This design was run with a modified .lib file in place of the original IHP SG13G2 PDK's. Gate delays, capacitances and power were changed (see the excerpt below), so these are not the results of the original IHP SG13G2. The PDK's .lef, .gds and wire RC files are unchanged.

===== src/rtl/clock_monitor_pkg.sv =====
// clock_monitor_pkg
//   Shared types and parameter defaults for the clock monitor.
//   - state_e   : measurement FSM states
//   - DEF_*     : default values for the clock_monitor parameters
//   - abs_diff  : unsigned absolute difference used by the lock comparator
package clock_monitor_pkg;

    typedef enum logic [1:0] {
        ST_IDLE  = 2'd0,
        ST_HIGH  = 2'd1,
        ST_LOW   = 2'd2,
        ST_STALL = 2'd3
    } state_e;

    localparam int DEF_COUNTER_WIDTH  = 16;
    localparam int DEF_SYNC_STAGES    = 2;
    localparam int DEF_TIMEOUT_CYCLES = 1000;
    localparam int DEF_LOCK_COUNT     = 4;
    localparam int DEF_LOCK_TOLERANCE = 1;

    function automatic logic [31:0] abs_diff(input logic [31:0] a, input logic [31:0] b);
        return (a >= b) ? (a - b) : (b - a);
    endfunction

endpackage


===== src/rtl/clock_monitor_sync_edge_detect.sv =====
// sync_edge_detect
//   Brings an asynchronous single-bit input into the iClk domain through a
//   flop chain and derives one-cycle rise/fall strobes from the settled bit.
//   Ports:
//     iClk   : sampling clock
//     nRst   : asynchronous active-low reset
//     iD     : asynchronous input
//     oRise  : one-cycle strobe, synchronized level went 0 -> 1
//     oFall  : one-cycle strobe, synchronized level went 1 -> 0
//     oLevel : synchronized level (last flop of the chain)
module sync_edge_detect #(
    parameter int SyncStages = 2
) (
    input  logic iClk,
    input  logic nRst,
    input  logic iD,
    output logic oRise,
    output logic oFall,
    output logic oLevel
);

    logic [SyncStages-1:0] sync_q;
    logic [SyncStages-1:0] sync_d;
    logic                  prev_q;
    logic                  prev_d;

    always_comb begin
        sync_d = {sync_q[SyncStages-2:0], iD};
        prev_d = sync_q[SyncStages-1];
    end

    always_ff @(posedge iClk or negedge nRst) begin
        if (!nRst) begin
            sync_q <= '0;
            prev_q <= 1'b0;
        end else begin
            sync_q <= sync_d;
            prev_q <= prev_d;
        end
    end

    assign oLevel = sync_q[SyncStages-1];
    assign oRise  = oLevel & ~prev_q;
    assign oFall  = ~oLevel & prev_q;

endmodule


===== src/rtl/clock_monitor.sv =====
// clock_monitor
//   Measures an asynchronous monitored clock in iClk cycles: period and high
//   time of each completed cycle, lock once the period is stable, and a stall
//   flag when edges stop arriving.
//   Ports:
//     iClk      : system clock
//     nRst      : asynchronous active-low reset
//     iMonClk   : monitored clock, asynchronous to iClk
//     iClear    : synchronous clear of all measurement state
//     oPeriod   : last completed period (iClk cycles)
//     oHighTime : high time of that period (iClk cycles)
//     oValid    : one-cycle pulse when oPeriod/oHighTime update
//     oLocked   : period stable for LockCount consecutive comparisons
//     oStall    : no edge within TimeoutCycles
//
//   state    | meaning
//   ---------+------------------------------------------------------------
//   ST_IDLE  | after reset/clear, waiting for the first rise (no report)
//   ST_HIGH  | monitored clock high, waiting for fall
//   ST_LOW   | monitored clock low, next rise completes a period
//   ST_STALL | timeout expired; next rise restarts without a report
module clock_monitor
    import clock_monitor_pkg::*;
#(
    parameter int CounterWidth  = DEF_COUNTER_WIDTH,
    parameter int SyncStages    = DEF_SYNC_STAGES,
    parameter int TimeoutCycles = DEF_TIMEOUT_CYCLES,
    parameter int LockCount     = DEF_LOCK_COUNT,
    parameter int LockTolerance = DEF_LOCK_TOLERANCE
) (
    input  logic                    iClk,
    input  logic                    nRst,
    input  logic                    iMonClk,
    input  logic                    iClear,
    output logic [CounterWidth-1:0] oPeriod,
    output logic [CounterWidth-1:0] oHighTime,
    output logic                    oValid,
    output logic                    oLocked,
    output logic                    oStall
);

    localparam logic [CounterWidth-1:0] TIMEOUT = CounterWidth'(TimeoutCycles);
    localparam logic [CounterWidth-1:0] CNT_ONE = CounterWidth'(1);
    localparam int                      LockW   = $clog2(LockCount + 1);
    localparam logic [LockW-1:0]        LOCK_FULL = LockW'(LockCount);
    localparam logic [LockW-1:0]        LOCK_ONE  = LockW'(1);

    logic mon_rise;
    logic mon_fall;
    logic mon_level;

    sync_edge_detect #(
        .SyncStages (SyncStages)
    ) u_sync (
        .iClk   (iClk),
        .nRst   (nRst),
        .iD     (iMonClk),
        .oRise  (mon_rise),
        .oFall  (mon_fall),
        .oLevel (mon_level)
    );

    state_e                  state_q, state_d;
    logic [CounterWidth-1:0] cnt_q, cnt_d;
    logic [CounterWidth-1:0] hcnt_q, hcnt_d;
    logic [CounterWidth-1:0] period_q, period_d;
    logic [CounterWidth-1:0] high_q, high_d;
    logic                    valid_q, valid_d;
    logic                    locked_q, locked_d;
    logic                    stall_q, stall_d;
    logic [LockW-1:0]        lock_cnt_q, lock_cnt_d;
    logic                    have_prev_q, have_prev_d;

    logic timeout;
    logic complete;
    logic in_tol;

    // >= rather than ==: a fall taken on the exact timeout cycle moves to
    // ST_LOW with cnt already past the limit, and that must still time out.
    assign timeout  = (cnt_q >= TIMEOUT);
    assign complete = (state_q == ST_LOW) && mon_rise;
    assign in_tol   = abs_diff(32'(cnt_q), 32'(period_q)) <= 32'(LockTolerance);

    always_ff @(posedge iClk or negedge nRst) begin
        if (!nRst) begin
            state_q     <= ST_IDLE;
            cnt_q       <= '0;
            hcnt_q      <= '0;
            period_q    <= '0;
            high_q      <= '0;
            valid_q     <= 1'b0;
            locked_q    <= 1'b0;
            stall_q     <= 1'b0;
            lock_cnt_q  <= '0;
            have_prev_q <= 1'b0;
        end else begin
            state_q     <= state_d;
            cnt_q       <= cnt_d;
            hcnt_q      <= hcnt_d;
            period_q    <= period_d;
            high_q      <= high_d;
            valid_q     <= valid_d;
            locked_q    <= locked_d;
            stall_q     <= stall_d;
            lock_cnt_q  <= lock_cnt_d;
            have_prev_q <= have_prev_d;
        end
    end

    // Edge strobes win over the timeout: a period of exactly TimeoutCycles
    // is still reported rather than declared a stall.
    always_comb begin
        state_d = state_q;
        if (iClear) begin
            state_d = ST_IDLE;
        end else begin
            case (state_q)
                ST_IDLE: begin
                    if (mon_rise) state_d = ST_HIGH;
                end
                ST_HIGH: begin
                    if (mon_fall)      state_d = ST_LOW;
                    else if (mon_rise) state_d = ST_HIGH;
                    else if (timeout)  state_d = ST_STALL;
                end
                ST_LOW: begin
                    if (mon_rise)     state_d = ST_HIGH;
                    else if (timeout) state_d = ST_STALL;
                end
                ST_STALL: begin
                    if (mon_rise) state_d = ST_HIGH;
                end
                default: state_d = ST_IDLE;
            endcase
        end
    end

    always_comb begin
        cnt_d       = cnt_q;
        hcnt_d      = hcnt_q;
        period_d    = period_q;
        high_d      = high_q;
        valid_d     = 1'b0;
        locked_d    = locked_q;
        stall_d     = (state_d == ST_STALL);
        lock_cnt_d  = lock_cnt_q;
        have_prev_d = have_prev_q;

        if (iClear) begin
            cnt_d       = '0;
            hcnt_d      = '0;
            period_d    = '0;
            high_d      = '0;
            locked_d    = 1'b0;
            stall_d     = 1'b0;
            lock_cnt_d  = '0;
            have_prev_d = 1'b0;
        end else begin
            // cnt stays at 0 in ST_IDLE and saturates instead of wrapping.
            if (mon_rise) begin
                cnt_d = CNT_ONE;
            end else if ((state_q != ST_IDLE) && (cnt_q != '1)) begin
                cnt_d = cnt_q + CNT_ONE;
            end

            if ((state_q == ST_HIGH) && mon_fall) begin
                hcnt_d = cnt_q;
            end

            if (complete) begin
                period_d    = cnt_q;
                high_d      = hcnt_q;
                valid_d     = 1'b1;
                have_prev_d = 1'b1;
                // The first period after IDLE/STALL has nothing to compare with.
                if (have_prev_q) begin
                    if (in_tol) begin
                        if (lock_cnt_q != LOCK_FULL) lock_cnt_d = lock_cnt_q + LOCK_ONE;
                    end else begin
                        lock_cnt_d = '0;
                    end
                end
                locked_d = (lock_cnt_d == LOCK_FULL);
            end

            if (state_d == ST_STALL) begin
                locked_d    = 1'b0;
                lock_cnt_d  = '0;
                have_prev_d = 1'b0;
            end
        end
    end

    assign oPeriod   = period_q;
    assign oHighTime = high_q;
    assign oValid    = valid_q;
    assign oLocked   = locked_q;
    assign oStall    = stall_q;

    // The phase states must agree with the synchronized level: leaving HIGH
    // requires a fall, leaving LOW requires a rise, so the level can only
    // disagree in the cycle that carries the corresponding strobe.
    high_phase_level: assert property (@(posedge iClk) disable iff (!nRst)
        (state_q == ST_HIGH) |-> (mon_level || mon_fall));
    low_phase_level: assert property (@(posedge iClk) disable iff (!nRst)
        (state_q == ST_LOW) |-> (!mon_level || mon_rise));

endmodule


===== config.mk =====
export PLATFORM = ihp-sg13g2
export DESIGN_NAME = clock_monitor
export DESIGN_NICKNAME = d
export VERILOG_FILES = /design/src/rtl/clock_monitor_pkg.sv /design/src/rtl/clock_monitor_sync_edge_detect.sv /design/src/rtl/clock_monitor.sv
export SDC_FILE = /design/constraint.sdc
export NUM_CORES = 1
export LEC_CHECK = 0
export BUFFER_PORTS_ARGS = -buffer_cell sg13g2_buf_2
export CAP_MARGIN = 20
export CORE_AREA = 25 25 156 159
export DETAILED_ROUTE_END_ITERATION = 6
export DIE_AREA = 0 0 181 184
export LIB_FILES = /design/modified/sg13g2_stdcell_typ_1p20V_25C.lib
export MAX_ROUTING_LAYER = Metal4
export PLACE_DENSITY = 0.77
export SYNTH_ARGS = -nofsm -noshare
export SYNTH_HDL_FRONTEND = slang
export SYNTH_SLANG_ARGS = --single-unit

===== constraint.sdc =====
create_clock -name iClk -period 2 [get_ports iClk]
set_input_delay 0.2 -clock iClk [delete_from_list [all_inputs] [get_ports iClk]]
set_output_delay 0.2 -clock iClk [all_outputs]
set_load 0.005 [all_outputs]

===== ihp-sg13g2_excerpts/config.mk =====
# Excerpt of ihp-sg13g2/config.mk
# The design's config.mk overrides what is set with ?=.
export DONT_USE_CELLS += \
sg13g2_lgcp_1 \
sg13g2_sighold \
sg13g2_slgcp_1 \
sg13g2_dfrbp_2
export CORE_MARGIN ?= 17.5
export PLACE_DENSITY ?= 0.65
export MIN_ROUTING_LAYER    ?= Metal2
export MAX_ROUTING_LAYER    ?= Metal5

===== ihp-sg13g2_excerpts/tech.lef =====
# Excerpt of ihp-sg13g2/lef/sg13g2_tech.lef
LAYER Metal1
  TYPE ROUTING ;
  DIRECTION HORIZONTAL ;
  PITCH 0.42 ;
  WIDTH 0.16 ;
END Metal1
LAYER Metal2
  TYPE ROUTING ;
  DIRECTION VERTICAL ;
  PITCH 0.48 ;
  WIDTH 0.20 ;
END Metal2
LAYER Metal3
  TYPE ROUTING ;
  DIRECTION HORIZONTAL ;
  PITCH 0.42 ;
  WIDTH 0.20 ;
END Metal3
LAYER Metal4
  TYPE ROUTING ;
  DIRECTION VERTICAL ;
  PITCH 0.48 ;
  WIDTH 0.20 ;
END Metal4
LAYER Metal5
  TYPE ROUTING ;
  DIRECTION HORIZONTAL ;
  PITCH 0.42 ;
  WIDTH 0.20 ;
END Metal5
# Excerpt of ihp-sg13g2/lef/sg13g2_stdcell.lef
SITE CoreSite
  CLASS CORE ;
  SIZE 0.48 BY 3.78 ;
END CoreSite

===== ihp-sg13g2_excerpts/setRC.tcl =====
# Excerpt of ihp-sg13g2/setRC.tcl
# kohm/um and pF/um, for estimates until the routed wires are extracted.
set_layer_rc -layer Metal2 -resistance 2.53519E-03 -capacitance 1.69121E-04
set_layer_rc -layer Metal3 -resistance 1.54329E-03 -capacitance 1.82832E-04
set_layer_rc -layer Metal4 -resistance 6.31424E-04 -capacitance 1.66454E-04
set_layer_rc -layer Metal5 -resistance 6.84051E-04 -capacitance 8.57431E-05
set_wire_rc -signal -resistance 2.07259E-03 -capacitance 1.73072E-04
set_wire_rc -clock -resistance 2.48603E-03 -capacitance 1.44812E-04

===== ihp-sg13g2_excerpts/modified/cells.lib =====
/* modified .lib: these are not the original PDK's values */
/* Excerpt of the modified library that the flow read. Cells: for some kinds of gate, the type with
   the most instances after synthesis of the first run. It also covers part of the worst setup path
   after synthesis of the first run. Some of that path's arcs have their delay table, with only the
   index points near the path's slews and loads. Of an arc's conditions, only those that set its
   delay on the path are kept. Further tables are examples, with their first few index points only.
   Other cells, attributes and tables are omitted. */
/* /design/modified/sg13g2_stdcell_typ_1p20V_25C.lib (modified) */
library (sg13g2_stdcell_typ_1p20V_25C) {
  delay_model : table_lookup;
  capacitive_load_unit (1,pf);
  leakage_power_unit : "1pW";
  time_unit : "1ns";
  voltage_unit : "1V";
  nom_voltage : 1.2;
  power_lut_template (POWER_7x7ds1) {
    variable_1 : input_transition_time;
    variable_2 : total_output_net_capacitance;
  }
  lu_table_template (TIMING_DELAY_7x7ds1) {
    variable_1 : input_net_transition;
    variable_2 : total_output_net_capacitance;
  }
  power_lut_template (passive_POWER_7x1ds1) {
    variable_1 : input_transition_time;
  }
  cell (sg13g2_a21oi_1) {
    area : 9.072;
    cell_leakage_power : 75.5548;
    pin (Y) {
      direction : "output";
      function : "!((A1*A2)+B1)";
      max_capacitance : 0.3;
      internal_power () {
        related_pin : "B1";
        rise_power (POWER_7x7ds1) {
          index_1 ("0.0186, 0.0966, 0.174");
          index_2 ("0.001, 0.0234, 0.039");
          values ( \
            "0.00343946, 0.0041257, 0.0040624", \
            "0.00334829, 0.00374402, 0.00381768", \
            "0.00358447, 0.00362661, 0.00371787" \
          );
        }
      }
    }
    pin (A1) {
      direction : "input";
      capacitance : 0.00217002;
    }
    pin (A2) {
      direction : "input";
      capacitance : 0.00219563;
    }
    pin (B1) {
      direction : "input";
      capacitance : 0.00207237;
    }
  }
  cell (sg13g2_a221oi_1) {
    area : 14.5152;
    pin (Y) {
      direction : "output";
      function : "!((A1*A2)+(B1*B2)+C1)";
      max_capacitance : 0.3;
      timing () {
        related_pin : "C1";
        timing_sense : negative_unate;
        timing_type : combinational;
        when : "(!A1 * !A2 * B1 * !B2)";
        cell_rise (TIMING_DELAY_7x7ds1) {
          index_1 ("0.0186, 0.0966");
          index_2 ("0.001, 0.0234");
          values ( \
            "0.0431931, 0.161798", \
            "0.0633557, 0.184728" \
          );
        }
      }
    }
    pin (A1) {
      direction : "input";
      capacitance : 0.00213592;
    }
    pin (A2) {
      direction : "input";
      capacitance : 0.00216178;
    }
    pin (B1) {
      direction : "input";
      capacitance : 0.00210566;
    }
    pin (B2) {
      direction : "input";
      capacitance : 0.00217482;
    }
    pin (C1) {
      direction : "input";
      capacitance : 0.00205625;
    }
  }
  cell (sg13g2_and2_1) {
    area : 9.072;
    cell_leakage_power : 103.208;
    pin (X) {
      direction : "output";
      function : "(A*B)";
      max_capacitance : 0.3;
      timing () {
        related_pin : "A";
        timing_sense : positive_unate;
        timing_type : combinational;
        cell_rise (TIMING_DELAY_7x7ds1) {
          index_1 ("0.0186, 0.0966, 0.174");
          index_2 ("0.001, 0.0234");
          values ( \
            "0.0669605, 0.136433", \
            "0.0994721, 0.169927", \
            "0.120807, 0.192097" \
          );
        }
      }
    }
    pin (A) {
      direction : "input";
      capacitance : 0.00213575;
    }
    pin (B) {
      direction : "input";
      capacitance : 0.00213034;
    }
  }
  cell (sg13g2_buf_1) {
    area : 7.2576;
    cell_leakage_power : 77.2219;
    pin (X) {
      direction : "output";
      function : "A";
      max_capacitance : 0.3;
    }
    pin (A) {
      direction : "input";
      capacitance : 0.00205968;
    }
  }
  cell (sg13g2_buf_8) {
    area : 23.5872;
    pin (X) {
      direction : "output";
      function : "A";
      max_capacitance : 2.4;
      timing () {
        related_pin : "A";
        timing_sense : positive_unate;
        timing_type : combinational;
        cell_fall (TIMING_DELAY_7x7ds1) {
          index_1 ("0.0186, 0.0966");
          index_2 ("0.001, 0.1872");
          values ( \
            "0.0472806, 0.096438", \
            "0.0751485, 0.125213" \
          );
        }
      }
    }
    pin (A) {
      direction : "input";
      capacitance : 0.00779486;
    }
  }
  cell (sg13g2_dfrbpq_1) {
    area : 48.9888;
    cell_leakage_power : 239.943;
    pin (Q) {
      direction : "output";
      function : "IQ";
      max_capacitance : 0.3;
      timing () {
        related_pin : "CLK";
        timing_sense : non_unate;
        timing_type : rising_edge;
        cell_rise (TIMING_DELAY_7x7ds1) {
          index_1 ("0.0186, 0.0966");
          index_2 ("0.001, 0.0234");
          values ( \
            "0.161001, 0.228203", \
            "0.199699, 0.267493" \
          );
        }
      }
    }
    pin (CLK) {
      direction : "input";
      capacitance : 0.00216035;
      internal_power () {
        rise_power (passive_POWER_7x1ds1) {
          index_1 ("0.0186, 0.0966, 0.174");
          values ( \
            "0.0122619, 0.0118332, 0.0118625" \
          );
        }
      }
    }
    pin (D) {
      direction : "input";
      capacitance : 0.0011073;
    }
    pin (RESET_B) {
      direction : "input";
      capacitance : 0.00396759;
    }
    ff (IQ,IQN) {
      clear : "RESET_B'";
      clocked_on : "CLK";
      next_state : "D";
    }
  }
  cell (sg13g2_inv_1) {
    area : 5.4432;
    cell_leakage_power : 36.5419;
    pin (Y) {
      direction : "output";
      function : "!(A)";
      max_capacitance : 0.3;
      timing () {
        related_pin : "A";
        timing_sense : negative_unate;
        timing_type : combinational;
        cell_rise (TIMING_DELAY_7x7ds1) {
          index_1 ("0.0186, 0.0966");
          index_2 ("0.001, 0.0234");
          values ( \
            "0.0148066, 0.0611258", \
            "0.02868, 0.0917129" \
          );
        }
      }
    }
    pin (A) {
      direction : "input";
      capacitance : 0.00215059;
    }
  }
  cell (sg13g2_mux2_1) {
    area : 18.144;
    cell_leakage_power : 167.511;
    pin (X) {
      direction : "output";
      function : "(!S*A0)+(S*A1)";
      max_capacitance : 0.3;
      timing () {
        related_pin : "S";
        timing_sense : negative_unate;
        timing_type : combinational;
        when : "(A0 * !A1)";
        cell_fall (TIMING_DELAY_7x7ds1) {
          index_1 ("0.0186, 0.0966, 0.174");
          index_2 ("0.001, 0.0234");
          values ( \
            "0.149696, 0.221059", \
            "0.185751, 0.257037", \
            "0.208727, 0.279885" \
          );
        }
      }
    }
    pin (A0) {
      direction : "input";
      capacitance : 0.00286397;
    }
    pin (A1) {
      direction : "input";
      capacitance : 0.00297115;
    }
    pin (S) {
      direction : "input";
      capacitance : 0.00520182;
    }
  }
  cell (sg13g2_nand2_1) {
    area : 7.2576;
    cell_leakage_power : 54.4346;
    pin (Y) {
      direction : "output";
      function : "!(A*B)";
      max_capacitance : 0.3;
      internal_power () {
        related_pin : "B";
        rise_power (POWER_7x7ds1) {
          index_1 ("0.0186, 0.0966, 0.174");
          index_2 ("0.001, 0.0234, 0.039");
          values ( \
            "0.00274295, 0.00295042, 0.00291571", \
            "0.00252844, 0.002759, 0.00276631", \
            "0.00269203, 0.00267228, 0.00272446" \
          );
        }
      }
    }
    pin (A) {
      direction : "input";
      capacitance : 0.00314566;
    }
    pin (B) {
      direction : "input";
      capacitance : 0.00324615;
    }
  }
  cell (sg13g2_nand4_1) {
    area : 10.8864;
    pin (Y) {
      direction : "output";
      function : "!(A*B*C*D)";
      max_capacitance : 0.3;
      timing () {
        related_pin : "C";
        timing_sense : negative_unate;
        timing_type : combinational;
        cell_fall (TIMING_DELAY_7x7ds1) {
          index_1 ("0.0186, 0.0966, 0.174");
          index_2 ("0.001, 0.0234");
          values ( \
            "0.0799816, 0.259685", \
            "0.105888, 0.289973", \
            "0.123991, 0.316302" \
          );
        }
      }
    }
    pin (A) {
      direction : "input";
      capacitance : 0.00312942;
    }
    pin (B) {
      direction : "input";
      capacitance : 0.00328127;
    }
    pin (C) {
      direction : "input";
      capacitance : 0.00330169;
    }
    pin (D) {
      direction : "input";
      capacitance : 0.00326928;
    }
  }
  cell (sg13g2_nor2_1) {
    area : 7.2576;
    cell_leakage_power : 43.1202;
    pin (Y) {
      direction : "output";
      function : "!(A+B)";
      max_capacitance : 0.3;
    }
    pin (A) {
      direction : "input";
      capacitance : 0.00255417;
    }
    pin (B) {
      direction : "input";
      capacitance : 0.00245201;
    }
  }
  cell (sg13g2_nor2_2) {
    area : 10.8864;
    pin (Y) {
      direction : "output";
      function : "!(A+B)";
      max_capacitance : 0.3;
      timing () {
        related_pin : "A";
        timing_sense : negative_unate;
        timing_type : combinational;
        cell_fall (TIMING_DELAY_7x7ds1) {
          index_1 ("0.0186, 0.0966");
          index_2 ("0.001, 0.0234");
          values ( \
            "0.0200981, 0.0431944", \
            "0.0415564, 0.0781711" \
          );
        }
      }
    }
    pin (A) {
      direction : "input";
      capacitance : 0.00487479;
    }
    pin (B) {
      direction : "input";
      capacitance : 0.00470763;
    }
  }
  cell (sg13g2_o21ai_1) {
    area : 9.072;
    cell_leakage_power : 84.8488;
    pin (Y) {
      direction : "output";
      function : "!((A1+A2)*B1)";
      max_capacitance : 0.3;
      timing () {
        related_pin : "A1";
        timing_sense : negative_unate;
        timing_type : combinational;
        cell_rise (TIMING_DELAY_7x7ds1) {
          index_1 ("0.174, 0.3294");
          index_2 ("0.001, 0.0234");
          values ( \
            "0.0945237, 0.235525", \
            "0.116349, 0.277652" \
          );
        }
      }
    }
    pin (A1) {
      direction : "input";
      capacitance : 0.0034727;
    }
    pin (A2) {
      direction : "input";
      capacitance : 0.00344082;
    }
    pin (B1) {
      direction : "input";
      capacitance : 0.00330592;
    }
  }
  cell (sg13g2_or2_1) {
    area : 9.072;
    cell_leakage_power : 43.6601;
    pin (X) {
      direction : "output";
      function : "(A+B)";
      max_capacitance : 0.3;
    }
    pin (A) {
      direction : "input";
      capacitance : 0.00187625;
    }
    pin (B) {
      direction : "input";
      capacitance : 0.00174581;
    }
  }
  cell (sg13g2_or3_1) {
    area : 12.7008;
    pin (X) {
      direction : "output";
      function : "(A+B+C)";
      max_capacitance : 0.3;
      timing () {
        related_pin : "B";
        timing_sense : positive_unate;
        timing_type : combinational;
        cell_rise (TIMING_DELAY_7x7ds1) {
          index_1 ("0.0186, 0.0966");
          index_2 ("0.001, 0.0234");
          values ( \
            "0.0607014, 0.12608", \
            "0.0988281, 0.164817" \
          );
        }
      }
    }
    pin (A) {
      direction : "input";
      capacitance : 0.00197161;
    }
    pin (B) {
      direction : "input";
      capacitance : 0.001921;
    }
    pin (C) {
      direction : "input";
      capacitance : 0.00182634;
    }
  }
  cell (sg13g2_xnor2_1) {
    area : 14.5152;
    pin (Y) {
      direction : "output";
      function : "!(A^B)";
      max_capacitance : 0.3;
      timing () {
        related_pin : "B";
        timing_sense : non_unate;
        timing_type : combinational;
        cell_rise (TIMING_DELAY_7x7ds1) {
          index_1 ("0.0186, 0.0966");
          index_2 ("0.001, 0.0234, 0.039");
          values ( \
            "0.051854, 0.198231, 0.297256", \
            "0.082983, 0.237845, 0.33719" \
          );
        }
      }
    }
    pin (A) {
      direction : "input";
      capacitance : 0.00550935;
    }
    pin (B) {
      direction : "input";
      capacitance : 0.00498654;
    }
  }
  cell (sg13g2_xor2_1) {
    area : 14.5152;
    cell_leakage_power : 144.157;
    pin (X) {
      direction : "output";
      function : "(A^B)";
      max_capacitance : 0.3;
    }
    pin (A) {
      direction : "input";
      capacitance : 0.00563036;
    }
    pin (B) {
      direction : "input";
      capacitance : 0.0050329;
    }
  }
}

Results with the modified .lib:
======== Word level (Yosys, flattened, before mapping) ========
Cells that the tools add are included.
word-level totals
  bits of input ports ..................... 4
  logic and storage cells ................. 73
  output and inout bits ................... 35
  register bits ........................... 76
cells by class
  magnitude comparators ................... 3
  muxes and demuxes ....................... 33
  eq/ne operators ......................... 7
  $add $sub $neg .......................... 4
  reduce and logical (&&, ||, !) cells .... 10
  bitwise logic cells ..................... 4
operator list
  cell                   number
  $mux 16                9
  $sub 16x16->17         2
  $le 32x1->1 const B    1
  $mux 32                1
  $mux 3                 8
  $add 16x1->16 const B  1
  $ge 16x10->1 const B   1
  $ge 16x16->1           1
  $ne 16x16->1 const B   1
  $mux 2                 5
  $mux 1                 9
  $eq 2x2->1 const B     3
  $pmux 2 s3             1
  $reduce_bool 2->1      3
  $reduce_bool 3->1      2
  $add 3x1->3 const B    1
  $eq 3x3->1 const B     1
  $logic_and 1x1->1      3
  $ne 3x3->1 const B     1
  $and 1x1->1            2
  $eq 2x1->1 const B     1
  $logic_not 2->1        1
  $not 1->1              2
  $reduce_or 2->1        1

======== Logic depth before layout (Yosys ltp) ========
Gate-level depths: netlist of the first run.
  depth after elaboration ................. 11
  mapped depth ............................ 16
  gate-level depth less buffers ........... 10

======== Hierarchy ========
A second synthesis of the first run with hierarchy kept.
unflattened totals
  cells, all modules ...................... 671
  area total of the unflattened synthesis .. 9,379.5 sq um
by module, submodules not included
  module            area each (sq um)  instances  cells each
  clock_monitor     9,214.4            1          666
  sync_edge_detect  165.1              1          5

======== Least setup slack after synthesis of the first run ========
No wires, ideal clock.
  path type ............................... register -> register
  from .................................... register cnt_q[1]
  to ...................................... register lock_cnt_q[0]
  period minus slack after synthesis ...... 1.733 ns
  data arrival time ....................... 1.602 ns
  cell stages (with the launch flop) ...... 16
  path buffers ............................ 5
  slack ................................... 0.267 ns
  required time ........................... 1.869 ns
  cells stage by stage .................... dfrbpq_1 buf_8 nor2b_2 or3_1 buf_2 nand4_1 a221oi_1 buf_2 nor2_2 buf_8 buf_8 xnor2_1 mux2_1 a221oi_1 nand4_1 o21ai_1
between the ends
  cells in the longest elaborated chain, start to end .. 10
RTL lines
  what                                            RTL line                 RTL
  start: declaration                              clock_monitor.sv:64      logic [CounterWidth-1:0] cnt_q, cnt_d;
  start signal: assignment                        clock_monitor.sv:98      cnt_q <= cnt_d;
  $sub 16x16->17 or $ge 16x16->1 (tied branches)  clock_monitor_pkg.sv:22  return (a >= b) ? (a - b) : (b - a);
  $mux 32                                         clock_monitor_pkg.sv:22
  $le 32x1->1                                     clock_monitor.sv:82      assign in_tol = abs_diff(32'(cnt_q), 32'(period_q)) <= 32'(LockTolerance);
  $mux 3                                          clock_monitor.sv:177     if (in_tol) begin
  $mux 3                                          clock_monitor.sv:176     if (have_prev_q) begin
  $mux 3                                          clock_monitor.sv:170     if (complete) begin
  $mux 3                                          clock_monitor.sv:149     if (iClear) begin
  $mux 3                                          clock_monitor.sv:170
  $mux 3                                          clock_monitor.sv:186     if (state_d == ST_STALL) begin
  $mux 3                                          clock_monitor.sv:149
  end signal: assignment                          clock_monitor.sv:105     lock_cnt_q <= lock_cnt_d;
  end: declaration                                clock_monitor.sv:71      logic [LockW-1:0] lock_cnt_q, lock_cnt_d;
Several ways; a longest one is shown, not always the timed one. The select of a mux whose other input is x is not followed.
A chain may end at the register's enable or synchronous reset.

======== Worst setup path in the final report of the first run ========
  from .................................... register period_q[2] (netlist: oPeriod[2])
  to ...................................... register lock_cnt_q[0]
between the ends
  cells in the longest elaborated chain, start to end .. 10
RTL lines
  what                                            RTL line                 RTL
  start: declaration                              clock_monitor.sv:66      logic [CounterWidth-1:0] period_q, period_d;
  start signal: assignment                        clock_monitor.sv:100     period_q <= period_d;
  $sub 16x16->17 or $ge 16x16->1 (tied branches)  clock_monitor_pkg.sv:22
  $mux 32 *                                       clock_monitor_pkg.sv:22
  $le 32x1->1 *                                   clock_monitor.sv:82
  $mux 3 *                                        clock_monitor.sv:177
  $mux 3 *                                        clock_monitor.sv:176
  $mux 3 *                                        clock_monitor.sv:170
  $mux 3 *                                        clock_monitor.sv:149
  $mux 3 *                                        clock_monitor.sv:170
  $mux 3 *                                        clock_monitor.sv:186
  $mux 3 *                                        clock_monitor.sv:149
Mark *: on every way between the ends. The rest lies on a longest branch, timed or not. The select of a mux whose other input is x is not followed.

======== The excerpt's cells in the synthesized netlist of the first run ========
instances and area
  cell                           number  area of all instances (sq um)
  nand2_1                        123     892.7
  a21oi_1                        90      816.5
  dfrbpq_1                       76      3,723.1
  nor2_1                         48      348.4
  buf_1                          41      297.6
  o21ai_1                        36      326.6
  inv_1                          22      119.8
  xor2_1                         20      290.3
  xnor2_1                        15      217.7
  mux2_1                         13      235.9
  a221oi_1                       11      159.7
  nand4_1                        9       98.0
  and2_1                         8       72.6
  buf_8                          5       117.9
  or2_1                          4       36.3
  nor2_2                         2       21.8
  or3_1                          1       12.7
  types not in the excerpt (15)  137     1,373.2
  total                          661     9,160.6

======== Cell delays on the worst setup path before layout of the first run ========
No wires, ideal clock.
start of the path
  path type ............................... register -> register
  launch clock arrival .................... 0.0000 ns
arcs
  cell      arc     edge in and out  input slew (ns)  fanout  load capacitance (pF)  cell delay (ns)
  dfrbpq_1  CLK->Q  rise->rise       0.0000           1       0.0079                 0.1725
  buf_8     A->X    rise->rise       0.0450           8       0.0261                 0.0589
  nor2b_2   B_N->Y  rise->rise       0.0208           4       0.0087                 0.0870
  or3_1     B->X    rise->rise       0.0522           1       0.0024                 0.0813
  buf_2     A->X    rise->rise       0.0228           5       0.0143                 0.0588
  nand4_1   C->Y    rise->fall       0.0307           5       0.0129                 0.1799
  a221oi_1  A1->Y   fall->rise       0.1861           1       0.0024                 0.1208
  buf_2     A->X    rise->rise       0.0711           5       0.0153                 0.0776
  nor2_2    A->Y    rise->fall       0.0335           1       0.0077                 0.0318
  buf_8     A->X    fall->fall       0.0353           6       0.0302                 0.0610
  buf_8     A->X    fall->fall       0.0205           10      0.0316                 0.0560
  xnor2_1   B->Y    fall->rise       0.0206           1       0.0052                 0.0804
  mux2_1    S->X    rise->fall       0.0844           1       0.0020                 0.1833
  a221oi_1  C1->Y   fall->rise       0.0357           1       0.0034                 0.0603
  nand4_1   B->Y    rise->fall       0.0804           4       0.0135                 0.1958
  o21ai_1   A1->Y   fall->rise       0.1859           1       0.0011                 0.0968
at the end point
  data arrival time ....................... 1.6023 ns
  required time ........................... 1.8693 ns
  slack ................................... 0.2670 ns

Results with the modified .lib:
==> results of run 1 <==
-- metrics by stage --
step | setup TNS (ns) | hold slack [ns] | total power [uW]
6_report | 0 | 0.0499 | 3310
5_1_grt | -0.0327 | 0.0231 | 3400
4_1_cts | 0 | 0.0346 | 3320
3_5_place_dp | 0 | 0.194 | 2440
3_3_place_gp | 0 | 0.192 | 2430
2_1_floorplan | 0 | 0.188 | 2400
-- critical path: stages (launching register included) --
cell      delay (ns)
dfrbpq_1        0.23
nor2b_1         0.11
a21oi_1         0.13
nand4_1         0.18
a221oi_1        0.17
nor2_2          0.08
buf_1           0.08
mux2_1          0.14
xnor2_1         0.13
nor4_2          0.14
nand4_1         0.14
buf_1           0.10
o21ai_1         0.09
-- worst min-delay path by stage --
stage,endpoint,slack [ns],cells past startpoint
3_5_place_dp,u_sync.sync_q[1],0.19,0
4_1_cts,u_sync.sync_q[0],0.03,1
5_1_grt,u_sync.sync_q[0],0.02,1
2_1_floorplan,u_sync.sync_q[1],0.19,0
3_3_place_gp,u_sync.sync_q[1],0.19,0
6_report,u_sync.sync_q[0],0.05,1
-- cells in the mapped netlist (all sizes together), types with 14 or more instances --
master and count:
a21oi 90, buf 53, dfrbpq 76, inv 22, nand2 123, nand2b 34
nand3 14, nor2 50, nor2b 31, nor3 17, o21ai 36, xnor2 15
xor2 20
-- kinds of logic after synthesis --
kind of cell / synth area share (%)
and+or+nand+nor: 28.4
muxes: 2.57
AOI/OAI and AO/OA: 16.3
xor gates and xnor gates: 5.55
DFF: 40.6
buffers and inverters: 6.54
-- layer usage --
metal / global-route usage [%] / share of wire, % / vias up
Metal5: - / 0 / -
Metal4: 0.0946 / 4.3 / 0
Metal3: 11.1 / 41 / 167
Metal2: 21.6 / 55 / 2276
Metal1: - / - / 2433
-- power groups by stage --
stage	logic [uW]	clock network, uW	registers (uW)
floorplan	81.8	0	2320
global route	135	966	2300
finish	123	886	2300
CTS	122	904	2300
global placement	118	0	2320
detailed placement	121	0	2320
-- flip-flops by register name, indices dropped and copies added (netlist names) --
name,flops
cnt_q,16
have_prev_q,1
hcnt_q,16
lock_cnt_q,3
oHighTime,16
oLocked,1
oPeriod,16
oStall,1
oValid,1
state_q,2
u_sync.prev_q,1
u_sync.sync_q,2
-- area by class of cell --
type	count	area, um2	area share [%]
multi-input combinational	510	4880	48.6
inverter	22	120	1.19
clock buffer	21	428	4.26
sequential	76	3720	37.1
timing repair buffer	113	891	8.87
-- what timing repair did --
item                                    CTS  global route
gates cloned                              0             0
pin swaps                                 1             5
gates resized for setup                   0             7
setup buffers                             2            10
endpoints found under the setup margin    1             4
==> impl_metrics.toml, run 1 <==
[final_layout]
final_cells = 742
drive_above_1_share_pct = 9.84
fin_util_pct = 58.2
diodes = 0
fillCellCount = 961
final_cell_mix = "123 x nand2_1, 90 x a21oi_1, 75 x dfrbpq_1, 74 x buf_1, 47 x nor2_1"
fin_area_mm2 = 0.0100
final_common_cell = "nand2_1"
syn2layout_area_growth_pct = 9.65
finalNetCount = 744

[logic_synthesis]
yosysTopAreaCellShare_pct = 40.6
synthFlopType = "dfrbpq_1"
synth.area.top_cells = "dfrbpq_1 41%, nand2_1 9.7%, a21oi_1 8.9%"
avgSynthCellArea_um2 = 13.9
yosysTopAreaCell = "dfrbpq_1"
synth_seq_cells = 76
synth-seq-area-share_pct = 40.6
syn_inst = 661
synth_nets = 665
yosys_warnings = 1
ys_types = 32
synth_area_mm2 = 0.00916

[detailed_routing]
dr_total_vias = 4876
ant_nets = 0
vias_per_cell = 6.57
wl_metal2_mm = 10.6
dr.first_iter.drc_count = 405
firstDrtPassIters = 4
post-route-drc-count = 0
metal4_length_um = 816
drt_wl_total_mm = 19.1
wl_metal3_mm = 7.76
routedWlPerCell_um = 25.8

[grt]
grt_pass1_wl_mm = 31.0
overflow = 0
grt_usage_pct = 11.0
grt_max_degree = 17
grt_pass1_vias = 4799
antenna_found_initial = 0

[timing]
worst_pin_slew_ns = 0.300
skew_ns = 0.00392
hold_viol_final = 0
fmax_ghz = 0.538
finalCriticalPeriod_ns = 1.86
setup_ws_ns = 0.141
post-route-period-util_pct = 92.9
maxSlewHeadroom_pct = 88.0
drv_fanout = 1
finalMaxSlewViolations = 0
finalSetupViolCount = 0

[floorplanning]
io_pins = 39
start_util_pct = 53.0
die_w_um = 181
core-area_mm2 = 0.0173
row_count = 35
die_area_mm2 = 0.0333
taps = 0
die_h_um = 184

[cts]
htreeDepth = 4
numCtsBuffers = 17
cts.clk_slew.worst_paths_ns = 0.02
root_buffer = "buf_4"
cts.sinks = 76
clock_latency_ns = 0.22
clockBufferDepth = 2
hold_buffers = 0
cts_tree = "done"

[setup_path]
r2r_cells = 12
r2r-end = "lock_cnt_q[0]"
path_class = "reg -> reg"
critPathArrivalTime_ns = 1.95
startpoint = "oPeriod[2]"
r2r_start = "oPeriod[2]"
setup.worst_path.end = "lock_cnt_q[0]"
start_kind = "flop"
worstPathMaxFanout = 7
reg2reg_setup_slack_ns = 0.14
endpoint_kind = "flop"
crit_required_ns = 2.09

[power]
peakVddDrop_mv = 8.93
seqPwrFrac_pct = 69.5
switching_power_uw = 430
intPower_uw = 2880
clkPwrFrac_pct = 26.8
power_frac_comb_pct = 3.7
p_leak_uw = 0.280
pwr_density_cell_mw_per_mm2 = 330
p_sw_share_pct = 13.0

[place]
dp_hpwl_mm = 15.3
placed_area_mm2 = 0.00948
gp_congestion = 0.625
placed_cells = 709
pre_cts_ws_ns = 0.00248
port_buffers = 38

[status]
status = "finished with violations"
violations = "fanout limit"

[job]
cap_viol_max_count = 0

[min_path]
hp-start = "iMonClk"
hold_path_class = "in -> reg"
(Power assumes the default switching activity.)
==> run 2, diff against run 1 <==
--- a/config.mk
+++ b/config.mk
@@ -13,6 +13,7 @@
 export LIB_FILES = /design/modified/sg13g2_stdcell_typ_1p20V_25C.lib
 export MAX_ROUTING_LAYER = Metal4
 export PLACE_DENSITY = 0.77
+export RECOVER_POWER = 50
 export SYNTH_ARGS = -nofsm -noshare
 export SYNTH_HDL_FRONTEND = slang
 export SYNTH_SLANG_ARGS = --single-unit
Results with the modified .lib:
==> run 2 against run 1 <==
The run still ends with fanout limit unresolved. Final area is 0.27% lower. Clock power about the same. Sequential power is essentially flat. Flip-flop and latch count stayed put. Via count grew 0.51%. Worst setup slack is essentially flat. Hold slack gained 0.00070 ns. First-iteration DRC count rose by 1.7%. Critical path depth stayed put. Maximum frequency about the same. Critical path type unchanged. Critical endpoint unchanged. Largest cell class unchanged. Largest power group unchanged.
==> impl_metrics.toml, run 2 (synthesized netlist as in run 1, its figures left out) <==
[setup_path]
endpoint_kind = "flop"
startpoint = "oPeriod[2]"
start_kind = "flop"
path_class = "reg -> reg"
critPathArrivalTime_ns = 1.95
worstPathMaxFanout = 7
r2r_start = "oPeriod[2]"
crit_required_ns = 2.09

[cts]
root_buffer = "buf_4"
numCtsBuffers = 17
clockBufferDepth = 2
htreeDepth = 4
cts.sinks = 76
clock_latency_ns = 0.22
cts.clk_slew.worst_paths_ns = 0.02
cts_tree = "done"

[grt]
grtUsagemetal4_pct = 0.0946
overflow = 0
grt_usage_pct = 11.0
antenna_found_initial = 0
grt_pass1_wl_mm = 31.0
grt_max_degree = 17
grt_use_metal2_pct = 21.6
use_metal3_pct = 11.1
grt_busiest_layer = "Metal2"
grt_pass1_vias = 4799

[timing]
hold_viol_final = 0
finalSetupViolCount = 0
worst_pin_slew_ns = 0.297
setup_ws_ns = 0.141
fmax_ghz = 0.538
skew_ns = 0.00390
drv_fanout = 1
finalMaxSlewViolations = 0
finalCriticalPeriod_ns = 1.86
post-route-period-util_pct = 92.9
fin_setup_tns_ns = 0
maxSlewHeadroom_pct = 88.2
hold_slack_ns = 0.0506

[power]
power_uw = 3310
p_leak_uw = 0.280
peakVddDrop_mv = 8.95
pwr_density_cell_mw_per_mm2 = 330

[detailed_routing]
routedWlPerCell_um = 25.8
dr.first_iter.drc_count = 412
vias_per_cell = 6.61
drt_wl_total_mm = 19.1
firstDrtPassIters = 4
post-route-drc-count = 0
ant_nets = 0
dr_total_vias = 4901

[min_path]
hp-start = "iMonClk"
hold_path_class = "in -> reg"

[place]
gp_congestion = 0.625
port_buffers = 38
dp_hpwl_mm = 15.3
placed_area_mm2 = 0.00948
pre_cts_ws_ns = 0.00248

[final_layout]
drive_above_1_share_pct = 7.82
finalNetCount = 744
final_cell_mix = "123 x nand2_1, 90 x a21oi_1, 89 x buf_1, 75 x dfrbpq_1, 47 x nor2_1"
syn2layout_area_growth_pct = 9.35
diodes = 0
fin_area_mm2 = 0.0100
final_common_cell = "nand2_1"

[floorplanning]
die_area_mm2 = 0.0333
io_pins = 39
row_count = 35
die_w_um = 181
start_util_pct = 53.0
core-area_mm2 = 0.0173
taps = 0
die_h_um = 184

[job]
cap_viol_max_count = 0

[status]
violations = "fanout limit"
status = "finished with violations"
==> run 2: worst max-delay path: stages, from the launching register on <==
cell and delay, ns:
dfrbpq_1 0.23, nor2b_1 0.11, a21oi_1 0.13, nand4_1 0.18
a221oi_1 0.17, nor2_2 0.08, buf_1 0.08, mux2_1 0.14
xnor2_1 0.13, nor4_2 0.14, nand4_1 0.13, buf_1 0.10
o21ai_1 0.09
==> run 2: metal layers <==
layer | part of all wire, % | wire [um] | up-vias
Metal2 | 55 | 10500 | 2302
Metal3 | 41 | 7780 | 166
Metal1 | - | - | 2433
Metal4 | 4.1 | 788 | 0
Metal5 | 0 | 0 | -
==> run 2: path summary, 6_finish.rpt <==
kind	end	slack, ns	cells past startpoint
min reg2reg	u_sync.sync_q[1]	0.20	0
max in group asynchronous	oPeriod[4]	1.29	4
max	lock_cnt_q[0]	0.14	12
max reg2reg	lock_cnt_q[0]	0.14	12
min	u_sync.sync_q[0]	0.05	1
min in group asynchronous	oHighTime[9]	0.18	1
==> run 2: cell type report <==
| class | count | area, um2 |
|---|---|---|
| inverters | 22 | 120 |
| multi-input cells | 510 | 4880 |
| clock buffers | 21 | 428 |
| flip-flops and latches | 76 | 3720 |
| fillers | 965 | 7260 |
| repair buffers | 113 | 864 |
==> run 2: power breakdown <==
group          total, uW  internal [uW]  switching (uW)
Sequential          2300           2300            4.17
Clock                886            533             353
Combinational        123           50.2            73.1
==> run 2: timing repair <==
action,in CTS,in global routing
pin swaps,1,5
resized for setup,0,7
endpoints found under the hold margin,0,0
cloned,0,0
hold buffers,0,0
setup endpoints to repair,1,4
setup buffers,2,10
==> run 2: stage by stage <==
step / std cells / util [%]
final: 742 / 58.0
after detailed placement: 709 / 54.9
after global placement: 709 / 54.9
after floorplan: 661 / -
after CTS: 732 / 57.5
after global routing: 742 / 58.0
==> run 3, diff against run 2 <==
--- a/config.mk
+++ b/config.mk
@@ -12,7 +12,7 @@
 export DIE_AREA = 0 0 181 184
 export LIB_FILES = /design/modified/sg13g2_stdcell_typ_1p20V_25C.lib
 export MAX_ROUTING_LAYER = Metal4
-export PLACE_DENSITY = 0.77
+export PLACE_DENSITY = 0.83
 export RECOVER_POWER = 50
 export SYNTH_ARGS = -nofsm -noshare
 export SYNTH_HDL_FRONTEND = slang
Results with the modified .lib:
==> run 3 against run 2 <==
The flow still finishes with violations (fanout limit). Clock skew is essentially flat. Register-to-register slack worse by 0.09 ns. Critical endpoint unchanged. Clock power up 2%. Total power up 0.56%. Sequential share of layout area rose by 0.090 points. Critical path depth up 1.
==> impl_metrics.toml, run 3 (synthesized netlist as in run 1, its figures left out) <==
[cts]
cts.clk_slew.worst_paths_ns = 0.02
clock_latency_ns = 0.23
root_buffer = "buf_4"
htreeDepth = 4
cts.sinks = 76
clockBufferDepth = 2
hold_buffers = 0
cts_tree = "done"
numCtsBuffers = 17

[detailed_routing]
wl_metal3_mm = 7.75
metal4_length_mm = 1.88
top_layer = "Metal4"
drt_wl_total_mm = 19.6
post-route-drc-count = 0
wl_metal2_mm = 9.96
dr.first_iter.drc_count = 555
firstDrtPassIters = 5
vias_per_cell = 6.80
dr_total_vias = 5029
routedWlPerCell_um = 26.5
ant_nets = 0

[setup_path]
r2r-end = "lock_cnt_q[0]"
crit_cells = 13
critPathArrivalTime_ns = 2.04
r2r_start = "oPeriod[11]"
startpoint = "oPeriod[11]"
crit_required_ns = 2.09
worstPathCellList = "xor2_1, buf_2, nor2_1, a21oi_1, o21ai_1, nor2_2, buf_1, mux2_1, a221oi_1, mux2_1, nand4_1, buf_1, o21ai_1"
path_class = "reg -> reg"
start_kind = "flop"
cp_slowest_cell = "dfrbpq_1"
r2r_cells = 13
critPathTopFamily = "simple AND/OR/NAND/NOR gates"
reg2reg_setup_slack_ns = 0.05
endpoint_kind = "flop"
worst_path_largest_cell_delay_ns = 0.26
cp_num_buf_inv = 3
setup.worst_path.end = "lock_cnt_q[0]"
worstPathMaxFanout = 8

[floorplanning]
die_h_um = 184
die_area_mm2 = 0.0333
die_w_um = 181
taps = 0
row_count = 35
io_pins = 39
start_util_pct = 53.0
core-area_mm2 = 0.0173

[grt]
grt_pass1_vias = 4782
overflow = 0
antenna_found_initial = 0
grt_max_degree = 17
grt_pass1_wl_mm = 31.0
grt_usage_pct = 11.0

[place]
port_buffers = 38
gp_congestion = 0.671
dp_hpwl_mm = 15.5

[final_layout]
drive_above_1_share_pct = 7.84
diodes = 0
final_common_cell = "nand2_1"
finalNetCount = 742
final_cell_mix = "123 x nand2_1, 90 x a21oi_1, 88 x buf_1, 73 x dfrbpq_1, 48 x nor2_1"
syn2layout_area_growth_pct = 9.19

[timing]
skew_ns = 0.00352
drv_fanout = 1
fin_setup_tns_ns = 0
finalCriticalPeriod_ns = 1.95
hold_slack_ns = 0.0479
finalMaxSlewViolations = 0
finalSetupViolCount = 0
fmax_ghz = 0.513
post-route-period-util_pct = 97.4
hold_viol_final = 0
maxSlewHeadroom_pct = 88.7
worst_pin_slew_ns = 0.282

[power]
pwr_density_cell_mw_per_mm2 = 333
p_leak_uw = 0.281
peakVddDrop_mv = 7.83

[status]
violations = "fanout limit"
status = "finished with violations"

[min_path]
hold_path_class = "in -> reg"
hold_depth = 1

[job]
cap_viol_max_count = 0
## run 3: power breakdown
part	internal (uW)	switching [uW]	total (uW)
Clock	533	370	903
Sequential	2300	4.68	2300
Combinational	50.4	73.4	124
Total	2880	448	3330
## run 3: layer usage
layer   vias up  global-route usage [%]
Metal1     2443                       -
Metal3      328                    11.1
Metal5        -                       -
Metal2     2258                    21.2
Metal4        0                   0.527
## run 3: layout make-up
cell class                      count  area, um2
Sequential cell                    76       3730
Timing Repair Buffer              111        847
Multi-Input combinational cell    510       4880
Inverter                           22        120
Fill cell                         961       7270
Clock buffer                       21        428
## run 3: worst min-delay path by stage
stage | start | to | slack, ns
floorplan | u_sync.sync_q[0] | u_sync.sync_q[1] | 0.19
global placement | u_sync.sync_q[0] | u_sync.sync_q[1] | 0.19
detailed placement | u_sync.sync_q[0] | u_sync.sync_q[1] | 0.20
CTS | iMonClk | u_sync.sync_q[0] | 0.04
global route | iMonClk | u_sync.sync_q[0] | 0.03
finish | iMonClk | u_sync.sync_q[0] | 0.05
## run 3: timing repair
item,in CTS,in global routing
setup endpoints to repair,0,4
setup buffers,0,12
resized for setup,0,8
## run 3: per-stage QoR
| stage | utilization [%] | cell area, um2 | power [uW] | worst slack (ns) | instances |
|---|---|---|---|---|---|
| final | 57.9 | 10000 | 3330 | 0.0522 | 740 |
| after global routing | 57.9 | 10000 | 3410 | -0.00796 | 740 |
| after CTS | 57.3 | 9900 | 3340 | 0.0256 | 728 |
| after detailed placement | 54.8 | 9470 | 2440 | 0.0326 | 707 |
| after global placement | 54.8 | 9470 | 2430 | 0.133 | 707 |
| after floorplan | - | 9160 | 2400 | 0.267 | 661 |
## run 3: worst reg2reg max path: stages (launching register included)
cell	delay, ns
dfrbpq_1	0.26
xor2_1	0.16
buf_2	0.09
nor2_1	0.05
a21oi_1	0.08
o21ai_1	0.11
nor2_2	0.13
buf_1	0.13
mux2_1	0.20
a221oi_1	0.08
mux2_1	0.15
nand4_1	0.18
buf_1	0.11
o21ai_1	0.08
